[src/rtl/alu_ctrl_seq.sv]
// alu_ctrl_seq: fetch/decode/execute sequencer driving the ALU control interface
// Ports: clk_pi/reset_n_pi (sync, active-low); instr_req_po/instr_addr_po/instr_valid_pi/instr_pi
// fetch handshake; ALU strobes, alu_func_po, immediate_po, rd/rs1/rs2_po decoded fields;
// carry/borrow_flag_po architectural flags fed from alu_carry/borrow_pi; rf_we_po, mem_rd/wr_po,
// branch_po side strobes; halted_po after HALT.
module alu_ctrl_seq #(
  parameter int PC_W = 16,
  parameter logic [PC_W-1:0] RESET_PC = '0
) (
  input  logic            clk_pi,
  input  logic            reset_n_pi,
  output logic            instr_req_po,
  output logic [PC_W-1:0] instr_addr_po,
  input  logic            instr_valid_pi,
  input  logic [15:0]     instr_pi,
  output logic            arith_1op_po,
  output logic            arith_2op_po,
  output logic            addi_po,
  output logic            subi_po,
  output logic            load_or_store_po,
  output logic            stc_cmd_po,
  output logic            stb_cmd_po,
  output logic [2:0]      alu_func_po,
  output logic [5:0]      immediate_po,
  output logic [2:0]      rd_po,
  output logic [2:0]      rs1_po,
  output logic [2:0]      rs2_po,
  output logic            carry_flag_po,
  output logic            borrow_flag_po,
  input  logic            alu_carry_pi,
  input  logic            alu_borrow_pi,
  output logic            rf_we_po,
  output logic            mem_rd_po,
  output logic            mem_wr_po,
  output logic            branch_po,
  output logic            halted_po
);
  typedef enum logic [1:0] {FETCH, DECODE, EXEC, HALTED} state_t;
  state_t state, state_nx;
  logic [PC_W-1:0] pc;
  logic [15:0] ir;
  logic carry_q, borrow_q;
  logic [10:0] strb_q, strb_d;
  logic [3:0] op;
  logic [11:0] ctl;
  logic is_ctl, ctl_rst, ctl_halt, cap_c, cap_b;
  always_comb begin
    op = ir[15:12];
    ctl = ir[11:0];
    is_ctl = op == 4'hf;
    ctl_rst = is_ctl && ctl == 12'haaa;
    ctl_halt = is_ctl && ctl == 12'hfff;
    // {arith_1op, arith_2op, addi, subi, ls, stc, stb, rf_we, mem_rd, mem_wr, branch}
    strb_d = {op == 4'h2, op == 4'h1, op == 4'h4, op == 4'h5, op == 4'h6 || op == 4'h7,
              is_ctl && ctl == 12'h001, is_ctl && ctl == 12'h002, op inside {[4'h1:4'h5]},
              op == 4'h6, op == 4'h7, op inside {[4'h8:4'hc]}};
    // 2op funcs 000/001 are ADD/ADDC, 010/011 are SUB/SUBB
    cap_c = (op == 4'h1 && ir[2:1] == 2'b00) || op == 4'h4 || (is_ctl && ctl == 12'h001);
    cap_b = (op == 4'h1 && ir[2:1] == 2'b01) || op == 4'h5 || (is_ctl && ctl == 12'h002);
  end
  always_comb begin
    state_nx = state == FETCH  ? (instr_valid_pi ? DECODE : FETCH) :
               state == DECODE ? (ctl_halt ? HALTED : EXEC) :
               state == EXEC   ? FETCH : HALTED;
  end
  always_comb begin
    instr_req_po = state == FETCH;
    instr_addr_po = pc;
    halted_po = state == HALTED;
    {arith_1op_po, arith_2op_po, addi_po, subi_po, load_or_store_po, stc_cmd_po, stb_cmd_po,
     rf_we_po, mem_rd_po, mem_wr_po, branch_po} = strb_q;
    alu_func_po = ir[2:0];
    immediate_po = ir[5:0];
    rd_po = ir[11:9];
    rs1_po = ir[8:6];
    rs2_po = ir[5:3];
    carry_flag_po = carry_q;
    borrow_flag_po = borrow_q;
  end
  always_ff @(posedge clk_pi) begin
    if (!reset_n_pi) begin
      state <= FETCH;
      pc <= RESET_PC;
      ir <= '0;
      carry_q <= 1'b0;
      borrow_q <= 1'b0;
      strb_q <= '0;
    end else begin
      state <= state_nx;
      strb_q <= state == DECODE ? strb_d : '0;
      if (state == FETCH && instr_valid_pi) begin
        ir <= instr_pi;
        pc <= pc + PC_W'(1);
      end
      if (state == EXEC) begin
        pc <= ctl_rst ? RESET_PC : pc;
        carry_q <= ctl_rst ? 1'b0 : cap_c ? alu_carry_pi : carry_q;
        borrow_q <= ctl_rst ? 1'b0 : cap_b ? alu_borrow_pi : borrow_q;
      end
    end
  end
endmodule

[config.mk]
export PLATFORM = asap7
export DESIGN_NAME = alu_ctrl_seq
export DESIGN_NICKNAME = d
export VERILOG_FILES = /design/src/rtl/alu_ctrl_seq.sv
export SDC_FILE = /design/constraint.sdc
export NUM_CORES = 1
export LEC_CHECK = 0
export BUFFER_PORTS_ARGS = -buffer_cell BUFx4_ASAP7_75t_R
export CAP_MARGIN = 20
export CORE_AREA = 1 1 8.5 8.7
export CORNER = BC
export CTS_BUF_LIST = BUFx4_ASAP7_75t_R
export DETAILED_ROUTE_END_ITERATION = 12
export DIE_AREA = 0 0 9.5 9.7
export GPL_ROUTABILITY_DRIVEN = 0
export HOLD_SLACK_MARGIN = 12.0
export PLACE_DENSITY = 0.92
export SYNTH_ARGS = -nofsm -noshare
export SYNTH_HDL_FRONTEND = slang
export SYNTH_SLANG_ARGS = --single-unit
[constraint.sdc]
# times in ps, capacitances in fF
create_clock -name clk_pi -period 290 [get_ports clk_pi]
set_input_delay 43.5 -clock clk_pi [delete_from_list [all_inputs] [get_ports clk_pi]]
set_output_delay 43.5 -clock clk_pi [all_outputs]
set_load 5 [all_outputs]
; Word-level counts from Yosys, hierarchy flattened
; Cells that the tools add are included.
[word_totals]
regBits = 47
in_bits = 21
word_cells = 62
[op_classes]
addsub = 1
magnitude_cmp = 4
eq_ne = 16
muxes = 12
reduce_logical = 23
[op_table]
columns = cell, count
row1 = $mux 16, 3
row2 = $eq 12x12->1 const B, 2
row3 = $add 16x1->16 const B, 1
row4 = $eq 4x3->1 const B, 4
row5 = $eq 12x1->1 const B, 1
row6 = $eq 12x2->1 const B, 1
row7 = $logic_and 1x1->1, 9
row8 = $reduce_and 2->1, 4
row9 = $mux 1, 6
row10 = $mux 2, 3
row11 = $reduce_bool 2->1, 3
row12 = $logic_or 1x1->1, 5
row13 = $eq 2x1->1 const B, 2
row14 = $eq 2x2->1 const B, 2
row15 = $eq 4x1->1 const B, 1
row16 = $eq 4x2->1 const B, 1
row17 = $eq 4x4->1 const B, 1
row18 = $ge 4x1->1 const B, 1
row19 = $ge 4x4->1 const B, 1
row20 = $le 4x3->1 const B, 1
row21 = $le 4x4->1 const B, 1
row22 = $logic_not 2->1, 2
row23 = $ne 2x2->1 const B, 1

; Longest topological paths before layout
; Gate-level depths: netlist of run 1.
[logic_depth]
depth_word = 6
mapped_depth = 6
depth_no_buf = 5

; Worst setup path before layout of run 1
; No wires, ideal clock.
[synth_path]
path_type = reg-to-reg
from = register ir[14]
to = register pc[10] (netlist: instr_addr_po[10])
t_arrival_ps = 190.7
required_ps = 283.8
setup_slack_ps = 93.1
stages_incl_launch_ff = 7
n_path_buf = 1
period_less_slack_ps = 196.9
path_cell_list = DFFHQNx1 -> OR4x1 -> OR2x2 -> OR5x1 -> AND2x4 -> BUFx6f -> AND2x2
[synth_via]
elab_chain_len = 4
[synth_rtl]
columns = element, line_no
row1 = from (decl), 41  ; logic [15:0] ir;
row2 = from (signal assigned), 92  ; ir <= instr_pi;
row3 = $eq 4x4->1, 50  ; is_ctl = op == 4'hf;
row4 = $logic_and 1x1->1, 51  ; ctl_rst = is_ctl && ctl == 12'haaa;
row5 = $ne 2x2->1 (no line), --
row6 = $reduce_and 2->1 (no line), --
row7 = to (signal assigned), 93  ; pc <= pc + PC_W'(1);
row8 = to (signal assigned), 96  ; pc <= ctl_rst ? RESET_PC : pc;
row9 = to (decl), 40  ; logic [PC_W-1:0] pc;
; Every way passes these cells.
; A chain may end at the register's enable or synchronous reset.

; Worst setup path after layout of run 1
[layout_path]
from = register ir[15]
to = register pc[9] (netlist: instr_addr_po[9])
; The elaborated chain is that of the path after synthesis.

==> impl_metrics.tcl, run 1 <==
set metrics [dict create \
    fin_nets 336 \
    cts_root_buf "BUFx4" \
    min_period_ps 201 \
    wl_per_cell_um 1.52 \
    cts_resized 0 \
    r2r-end "instr_addr_po[9]" \
    ant_nets 0 \
    tightest_slew_ps 52.6 \
    ys_types 24 \
    cp_num_buf_inv 0 \
    r2r_slack_ps 89 \
    synth_top_area_cell "DFFHQNx1" \
    min-delay-start "alu_carry_pi" \
    crit_required_ps 331 \
    seq_area_frac_synth 0.427 \
    vias 2357 \
    timing.rr.start "ir[15]" \
    drt_iter0_markers 16 \
    path_cells "OR4x1, OR2x2, OR5x1, AND2x4, AND2x2" \
    slowest_delay_ps 54 \
    slew_headroom 0.836 \
    dieWidth_um 9.50 \
    hold_class "in2reg" \
    yosys_warnings 1 \
    die_area_um2 92.2 \
    via_per_inst 6.34 \
    cp_top_family "simple AND/OR/NAND/NOR gates" \
    totalPowerFinal_uw 489 \
    cts_setup_buffers 0 \
    setup_tns_ps 0 \
    drive_gt1_frac 0.440 \
    path_clk_slew_ps 20 \
    worstPathMaxFanout 13 \
    clk_latency_ps 44 \
    hold_violations 0 \
    cts_made_buffers 5 \
    ff2ff_path_depth 5 \
    clock_path_buffers 2 \
    power.density_mw_per_mm2 12300 \
    grt_max_degree 27 \
    path_class "reg2reg" \
    rows 28 \
    outcome "finished, final reports clean" \
    routed_wl_um 567 \
    drt-m2-wl_um 197 \
    start_kind "flip-flop" \
    fin_skew_ps 3.38 \
    area_growth_pct 23.8 \
    synthDominantCellAreaShare 0.427 \
    p_leak_uw 0.0261 \
    synth_area_per_cell_um2 0.122 \
    synth-seq-cells 47 \
    rsz0062_at_grt "false" \
    ios 70 \
    port_buffers 69 \
    initial_utilization 0.570 \
    max_cap_viol_count 0 \
    finalCritPeriodShare 0.693 \
    setup_viol 0 \
    wl_m3_um 287 \
    syn_nets 283 \
    gr-total-overflow 0 \
    first_pass_iters 4 \
    grt_pass1_wl_um 923 \
    synth_area_um2 32.1 \
    drc 0 \
    core_um2 56.3 \
    slew_violations 0 \
    syn_inst 262 \
    diodes 0 \
    fp.dieH_um 9.70 \
    clock_sinks 47 \
    n_fill_cell 265 \
    worst-path-stages 5 \
    holdPathEnd "carry_flag_po" \
    min_delay_path_depth 2 \
    ctsHoldBuffers 0 \
    cpMaxStageDelayCell "DFFHQNx1" \
    cts_tree "built" \
    irDropWorstVdd_uv 2910 \
    post-dp-hpwl_um 459 \
    cts-htree-levels 2 \
    grt_pass1_vias 2253 \
    fmax_ghz 4.97 \
    synth.area.top_cells "DFFHQNx1 43%, INVx1 6.8%, OA211x2 6.2%" \
    wl_m4_um 54 \
    arrival_ps 242 \
    grt.total_usage 0.0766 \
    cp-end-kind "flip-flop" \
]
[cell usage after synthesis]
cell type and count:
OR4x1 14, BUFx3 1, NAND2x1 11, OA211x2 17, AND2x4 1, OAI21x1 3, AND5x1 2, AND2x2 11
OA21x2 3, AO21x1 4, DFFHQNx1 47, AND4x1 8, AO32x1 4, XNOR2x2 7, INVx1 50, BUFx6f 1
BUFx2 23, AND3x1 16, OR5x1 2, NOR3x1 1, OR3x1 9, OR2x2 21, NOR2x1 3, NAND3x1 3
[kinds of logic (layout without fill, tap and decap cells)]
logic type,count (synthesis),count (layout),share of synthesized area
simple gates,102,102,0.303
buf+inv,75,129,0.128
flops,47,47,0.427
compound gates,31,31,0.108
xor+xnor,7,7,0.0350
[flip-flops by register name, summed over array words and instances, names as in the netlist]
| name | flops |
|---|---|
| ir | 16 |
| borrow_flag_po | 1 |
| strb_q | 11 |
| instr_addr_po | 16 |
| state | 2 |
| carry_flag_po | 1 |
[worst max-delay path by stage]
| stage | from | to | slack (ps) |
|---|---|---|---|
| 2_1_floorplan | ir[14] | instr_addr_po[10] | 93 |
| 3_3_place_gp | instr_addr_po[8] | instr_addr_po[15] | 92 |
| 3_5_place_dp | instr_addr_po[8] | instr_addr_po[15] | 89 |
| 4_1_cts | ir[15] | instr_addr_po[9] | 91 |
| 5_1_grt | ir[15] | instr_addr_po[10] | 87 |
| 6_report | ir[15] | instr_addr_po[9] | 89 |
[placed cells by master (no fill, tap or decap), drive strengths merged]
| cell | synthesis | final |
|---|---|---|
| AND2 | 12 | 12 |
| AND3 | 16 | 16 |
| AND4 | 8 | 8 |
| AND5 | 2 | 2 |
| AO21 | 4 | 4 |
| AO32 | 4 | 4 |
| BUF | 25 | 76 |
| DFFHQN | 47 | 47 |
| INV | 50 | 53 |
| NAND2 | 11 | 11 |
| NAND3 | 3 | 3 |
| NOR2 | 3 | 3 |
| NOR3 | 1 | 1 |
| OA21 | 3 | 3 |
| OA211 | 17 | 17 |
| OAI21 | 3 | 3 |
| OR2 | 21 | 21 |
| OR3 | 9 | 9 |
| OR4 | 14 | 14 |
| OR5 | 2 | 2 |
| XNOR2 | 7 | 7 |
[final cells by class]
| class | instances | area (um2) | share of cell area |
|---|---|---|---|
| sequential | 47 | 13.7 | 0.345 |
| tap | 56 | 1.63 | 0.0411 |
| clock buffer | 5 | 0.510 | 0.0128 |
| inverter | 50 | 2.19 | 0.0550 |
| multi-input combinational | 140 | 14.3 | 0.360 |
| clock inverter | 3 | 0.190 | 0.00477 |
| timing repair buffer | 71 | 7.22 | 0.182 |
[where the power goes]
| group | internal (uW) | switching [uW] |
|---|---|---|
| Combinational | 48.1 | 49.8 |
| Sequential | 255 | 12.3 |
| Clock | 45.7 | 78.4 |
[routing by layer]
layer | share of wire | global-route usage
M2 | 0.35 | 0.148
M3 | 0.51 | 0.160
M4 | 0.095 | 0.0338
M5 | 0.048 | 0.0305
M6 | 0 | 0
M7 | 0 | 0
[per-stage QoR]
stage          cells   util  area [um2]  hold WS, ps  worst slack [ps]
6_report         372  0.705        39.7         19.2              89.0
5_1_grt          372  0.705        39.7         17.7              86.8
4_1_cts          372  0.705        39.7         18.4              91.5
3_5_place_dp     364  0.693        39.0         43.6              88.8
3_3_place_gp     364  0.693        39.0         43.2              91.8
2_1_floorplan    262      -        32.1         46.0              93.1
(Power assumes the default switching activity.)
==> run 2, diff against run 1 <==
--- a/config.mk
+++ b/config.mk
@@ -7,14 +7,14 @@
 export LEC_CHECK = 0
 export BUFFER_PORTS_ARGS = -buffer_cell BUFx4_ASAP7_75t_R
 export CAP_MARGIN = 20
-export CORE_AREA = 1 1 8.5 8.7
+export CORE_AREA = 1 1 9.2 9.4
 export CORNER = BC
 export CTS_BUF_LIST = BUFx4_ASAP7_75t_R
 export DETAILED_ROUTE_END_ITERATION = 12
-export DIE_AREA = 0 0 9.5 9.7
+export DIE_AREA = 0 0 10.2 10.4
 export GPL_ROUTABILITY_DRIVEN = 0
 export HOLD_SLACK_MARGIN = 12.0
-export PLACE_DENSITY = 0.92
+export PLACE_DENSITY = 0.83
 export SYNTH_ARGS = -nofsm -noshare
 export SYNTH_HDL_FRONTEND = slang
 export SYNTH_SLANG_ARGS = --single-unit
==> constraint.sdc (replaced) <==
# times in ps, capacitances in fF
create_clock -name clk_pi -period 184 [get_ports clk_pi]
set_input_delay 27.6 -clock clk_pi [delete_from_list [all_inputs] [get_ports clk_pi]]
set_output_delay 27.6 -clock clk_pi [all_outputs]
set_load 5 [all_outputs]
==> run 2 against run 1 <==
Total power rose by 65%. Clock power rose by 68%. Design area rose by 8.6%. Critical path depth did not move. Combinational power rose by 89%. Hold slack got worse by 4.5 ps. Clock skew rose by 0.11 ps.
==> impl_metrics.tcl, run 2 (same netlist as run 1, synthesis figures left out) <==
set metrics [dict create \
    slew_violations 0 \
    drc 0 \
    core_um2 66.0 \
    final_cell_area_um2 43.1 \
    wl_per_cell_um 1.50 \
    clk_latency_ps 44 \
    multi_input_area_um2 14.4 \
    hold_class "in2reg" \
    fmax_ghz 5.45 \
    power.density_mw_per_mm2 18700 \
    grt_max_degree 26 \
    initial_utilization 0.486 \
    arrival_ps 226 \
    p_leak_uw 0.0306 \
    cts_made_buffers 5 \
    cts_tree "built" \
    wl_m4_um 68 \
    start_kind "flip-flop" \
    via_per_inst 6.00 \
    first_pass_iters 4 \
    grt.total_usage 0.0743 \
    crit_required_ps 227 \
    port_buffers 69 \
    drt-m2-wl_um 204 \
    cts_root_buf "BUFx4" \
    setup_tns_ps 0 \
    rows 30 \
    setup_viol 0 \
    vias 2470 \
    outcome "finished, final reports clean" \
    finalNonFillerCells 412 \
    slew_headroom 0.869 \
    place_area_um2 42.0 \
    drt_iter0_markers 39 \
    post-dp-hpwl_um 502 \
    area_growth_pct 34.4 \
    cts_resized 0 \
    diodes 0 \
    final_cell_mix "74 x BUFx4, 50 x INVx1, 43 x DFFHQNx1" \
    fp.dieH_um 10.4 \
    tightest_slew_ps 42.1 \
    grt_pass1_wl_um 1010 \
    wl_m3_um 314 \
    n_fill_cell 339 \
    routed_wl_um 616 \
    clock_sinks 47 \
    fin_skew_ps 3.48 \
    fin_nets 372 \
    fin_ws_ps 0.418 \
    pre_cts_slack_ps 1.28 \
    path_clk_slew_ps 22 \
    clock_path_buffers 2 \
    path_class "reg2reg" \
    ios 70 \
    cts-htree-levels 2 \
    holdWs_ps 14.7 \
    finalCritPeriodShare 0.998 \
    drive_gt1_frac 0.509 \
    dp.cells 399 \
    dieWidth_um 10.2 \
    final_common_cell "BUFx4" \
    worstPathMaxFanout 6 \
    grt_pass1_vias 2489 \
    ant_nets 0 \
    hold_violations 0 \
    cp-end-kind "flip-flop" \
    max_cap_viol_count 0 \
    gr-total-overflow 0 \
    min_period_ps 184 \
    irDropWorstVdd_uv 5250 \
    ff_latch_area_um2 13.8 \
    die_area_um2 106 \
]
==> run 2: changes by cell type in the layout (fill, tap and decap cells not counted) <==
| cell | delta |
|---|---|
| AND2x2 | +1 |
| INVx6 | +1 |
| BUFx2 | +2 |
| INVx2 | -1 |
| DFFHQNx2 | +4 |
| DFFHQNx1 | -4 |
| BUFx3 | +32 |
| BUFx6f | +1 |
==> run 2: metrics by stage <==
| step | total power [uW] | util |
|---|---|---|
| floorplan | 553 | - |
| global placement | 609 | 0.636 |
| detailed placement | 611 | 0.636 |
| CTS | 807 | 0.649 |
| global route | 827 | 0.653 |
| finish | 807 | 0.653 |
==> run 2: critical path, stage by stage (launching register included) <==
cell      delay [ps]
DFFHQNx1          43
OR4x1             32
OR2x2             20
OR5x1             44
AND2x2            27
AND3x1            14
==> run 2: area by class of cell <==
cell class	count	share of cell area
clock inverter	3	0.00575
sequential	47	0.319
timing repair buffer	106	0.239
clock buffer	5	0.0118
tap	60	0.0406
inverter	50	0.0507
multi-input combinational	141	0.333
==> run 2: path summary, 6_finish.rpt <==
check	startpoint	end	cells after the start	slack, ps
min reg2reg	carry_flag_po	carry_flag_po	2	44
max reg2reg	ir[5]	instr_addr_po[2]	5	0.4
max	ir[5]	instr_addr_po[2]	5	0.4
min	alu_carry_pi	carry_flag_po	3	15
==> run 2: layer usage <==
layer | up-vias | global-route usage | share of wire
M1 | 1030 | - | -
M2 | 1247 | 0.140 | 0.33
M3 | 154 | 0.157 | 0.51
M4 | 39 | 0.0354 | 0.11
M5 | 0 | 0.0302 | 0.047
M6 | 0 | 0 | 0
M7 | - | 0 | 0
==> run 2: report_power, final <==
part | switching, uW | total [uW] | internal [uW]
sequential | 11.1 | 414 | 403
clock | 133 | 208 | 75.6
combinational | 91.7 | 185 | 93.7
==> run 2: what timing repair did <==
action | CTS | global route
hold endpoints to repair | 2 | 0
hold buffers | 2 | 0
endpoints found under the setup margin | 0 | 6
setup buffers | 0 | 2
==> run 3, diff against run 2 <==
--- a/config.mk
+++ b/config.mk
@@ -7,14 +7,15 @@
 export LEC_CHECK = 0
 export BUFFER_PORTS_ARGS = -buffer_cell BUFx4_ASAP7_75t_R
 export CAP_MARGIN = 20
-export CORE_AREA = 1 1 9.2 9.4
+export CORE_AREA = 1 1 8.8 9
 export CORNER = BC
 export CTS_BUF_LIST = BUFx4_ASAP7_75t_R
 export DETAILED_ROUTE_END_ITERATION = 12
-export DIE_AREA = 0 0 10.2 10.4
+export DIE_AREA = 0 0 9.8 10
 export GPL_ROUTABILITY_DRIVEN = 0
+export GPL_TIMING_DRIVEN = 0
 export HOLD_SLACK_MARGIN = 12.0
-export PLACE_DENSITY = 0.83
+export PLACE_DENSITY_LB_ADDON = 0.08
 export SYNTH_ARGS = -nofsm -noshare
 export SYNTH_HDL_FRONTEND = slang
 export SYNTH_SLANG_ARGS = --single-unit
==> constraint.sdc (replaced) <==
# times in ps, capacitances in fF
create_clock -name clk_pi -period 210 [get_ports clk_pi]
set_input_delay 31.5 -clock clk_pi [delete_from_list [all_inputs] [get_ports clk_pi]]
set_output_delay 31.5 -clock clk_pi [all_outputs]
set_load 5 [all_outputs]
==> run 3 against run 2 <==
Non-clock buffer count shrank 4. Critical path depth up 1. Hold slack improved by 5.4 ps. Global-route usage rose by 0.31 points. Routed wire length down 0.65%. Final cell count is 1.7% lower. Critical path type unchanged. Critical endpoint is now instr_addr_po[11].
==> impl_metrics.tcl, run 3 (same netlist as run 1, synthesis figures left out) <==
set metrics [dict create \
    grt_pass1_vias 2287 \
    wl_per_cell_um 1.51 \
    via_per_inst 6.11 \
    fin_skew_ps 2.97 \
    grt_pass1_wl_um 994 \
    clock_path_buffers 2 \
    fp.dieH_um 10 \
    finalCritPeriodShare 0.981 \
    dp.cells 389 \
    cts_tree "built" \
    outcome "finished, final reports clean" \
    hold_class "in2reg" \
    finalNonFillerCells 405 \
    max_cap_viol_count 0 \
    initial_utilization 0.531 \
    gr-total-overflow 0 \
    power_frac_seq 0.518 \
    cts_made_buffers 5 \
    tightest_slew_ps 59.2 \
    setup_viol 0 \
    cts_root_buf "BUFx4" \
    final_common_cell "BUFx4" \
    drive_gt1_frac 0.501 \
    diodes 0 \
    dieWidth_um 9.80 \
    ant_nets 0 \
    power_frac_comb 0.228 \
    slew_violations 0 \
    post-dp-hpwl_um 474 \
    ios 70 \
    port_buffers 69 \
    setup_tns_ps 0 \
    drt_iter0_markers 24 \
    final_cell_mix "75 x BUFx4, 50 x INVx1, 43 x DFFHQNx1" \
    holdWs_ps 20.2 \
    fin_nets 367 \
    clock_sinks 47 \
    routed_wl_um 612 \
    hold_violations 0 \
    rows 29 \
    area_growth_pct 31.8 \
    path_class "reg2reg" \
    grt.total_usage 0.0774 \
    cp-end-kind "flip-flop" \
    min_period_ps 206 \
    switching_share 0.281 \
    grt_max_degree 14 \
    core_um2 60.5 \
    n_fill_cell 352 \
    arrival_ps 248 \
    start_kind "flip-flop" \
    internal_power_uw 508 \
    path_clk_slew_ps 19 \
    cts-htree-levels 2 \
    drc 0 \
    clk_latency_ps 43 \
    p_sw_uw 199 \
    pre_cts_slack_ps -2.59 \
    p_leak_uw 0.0282 \
    die_area_um2 98.0 \
    fmax_ghz 4.85 \
    rsz0062_at_grt "false" \
    worstPathMaxFanout 10 \
    fin_ws_ps 4.00 \
    slew_headroom 0.815 \
    crit_required_ps 252 \
    first_pass_iters 3 \
    power_frac_clock 0.254 \
    irDropWorstVdd_uv 3920 \
    power.density_mw_per_mm2 16700 \
    vias 2473 \
]
## run 3: critical path, stage by stage, from the launching register on
cell and delay (ps):
DFFHQNx2 50, OR4x1 36, OR2x2 20, OR5x1 44
AND2x4 21, BUFx6f 16, AND2x2 16
## run 3: power groups by stage
stage | Sequential (uW) | Clock, uW | Combinational [uW]
5_1_grt | 366 | 191 | 167
3_3_place_gp | 381 | 0 | 151
3_5_place_dp | 381 | 0 | 151
6_report | 366 | 180 | 161
4_1_cts | 366 | 181 | 158
2_1_floorplan | 379 | 0 | 105
## run 3: area by class of cell
type	instances	area [um2]	share of cell area
plain buffers	25	1.91	0.0452
clock buffers	6	0.612	0.0145
clock inverters	2	0.117	0.00276
inverters	50	2.19	0.0517
multi-input cells	140	14.3	0.338
flip-flops and latches	47	13.8	0.326
well taps	58	1.69	0.0400
repair buffers	77	7.71	0.182
## run 3: worst paths after layout
check / start / end / slack, ps / cells after the start
max: ir[13] / instr_addr_po[11] / 4 / 6
min: alu_borrow_pi / borrow_flag_po / 20 / 3
max reg2reg: ir[13] / instr_addr_po[11] / 4 / 6
min reg2reg: carry_flag_po / carry_flag_po / 45 / 2
## run 3: per-stage QoR
| stage | util | power [uW] | area [um2] |
|---|---|---|---|
| 6_report | 0.699 | 706 | 42.3 |
| 5_1_grt | 0.699 | 724 | 42.3 |
| 4_1_cts | 0.695 | 706 | 42.0 |
| 3_5_place_dp | 0.675 | 532 | 40.8 |
| 3_3_place_gp | 0.675 | 532 | 40.8 |
| 2_1_floorplan | - | 484 | 32.1 |
## run 3: timing repair
item | 4_1_cts | 5_1_grt
pin swaps | 0 | 1
endpoints found under the hold margin | 2 | 0
gates resized for setup | 4 | 0
endpoints found under the setup margin | 6 | 9
setup buffers | 3 | 3
hold buffers | 2 | 0
## run 3: layer usage
| metal | vias to the layer above | global-route usage | wire, um |
|---|---|---|---|
| M7 | - | 0 | 0 |
| M6 | 0 | 0 | 0 |
| M5 | 0 | 0.0280 | 27 |
| M4 | 38 | 0.0366 | 58 |
| M3 | 139 | 0.150 | 279 |
| M2 | 1277 | 0.164 | 247 |
| M1 | 1019 | - | - |
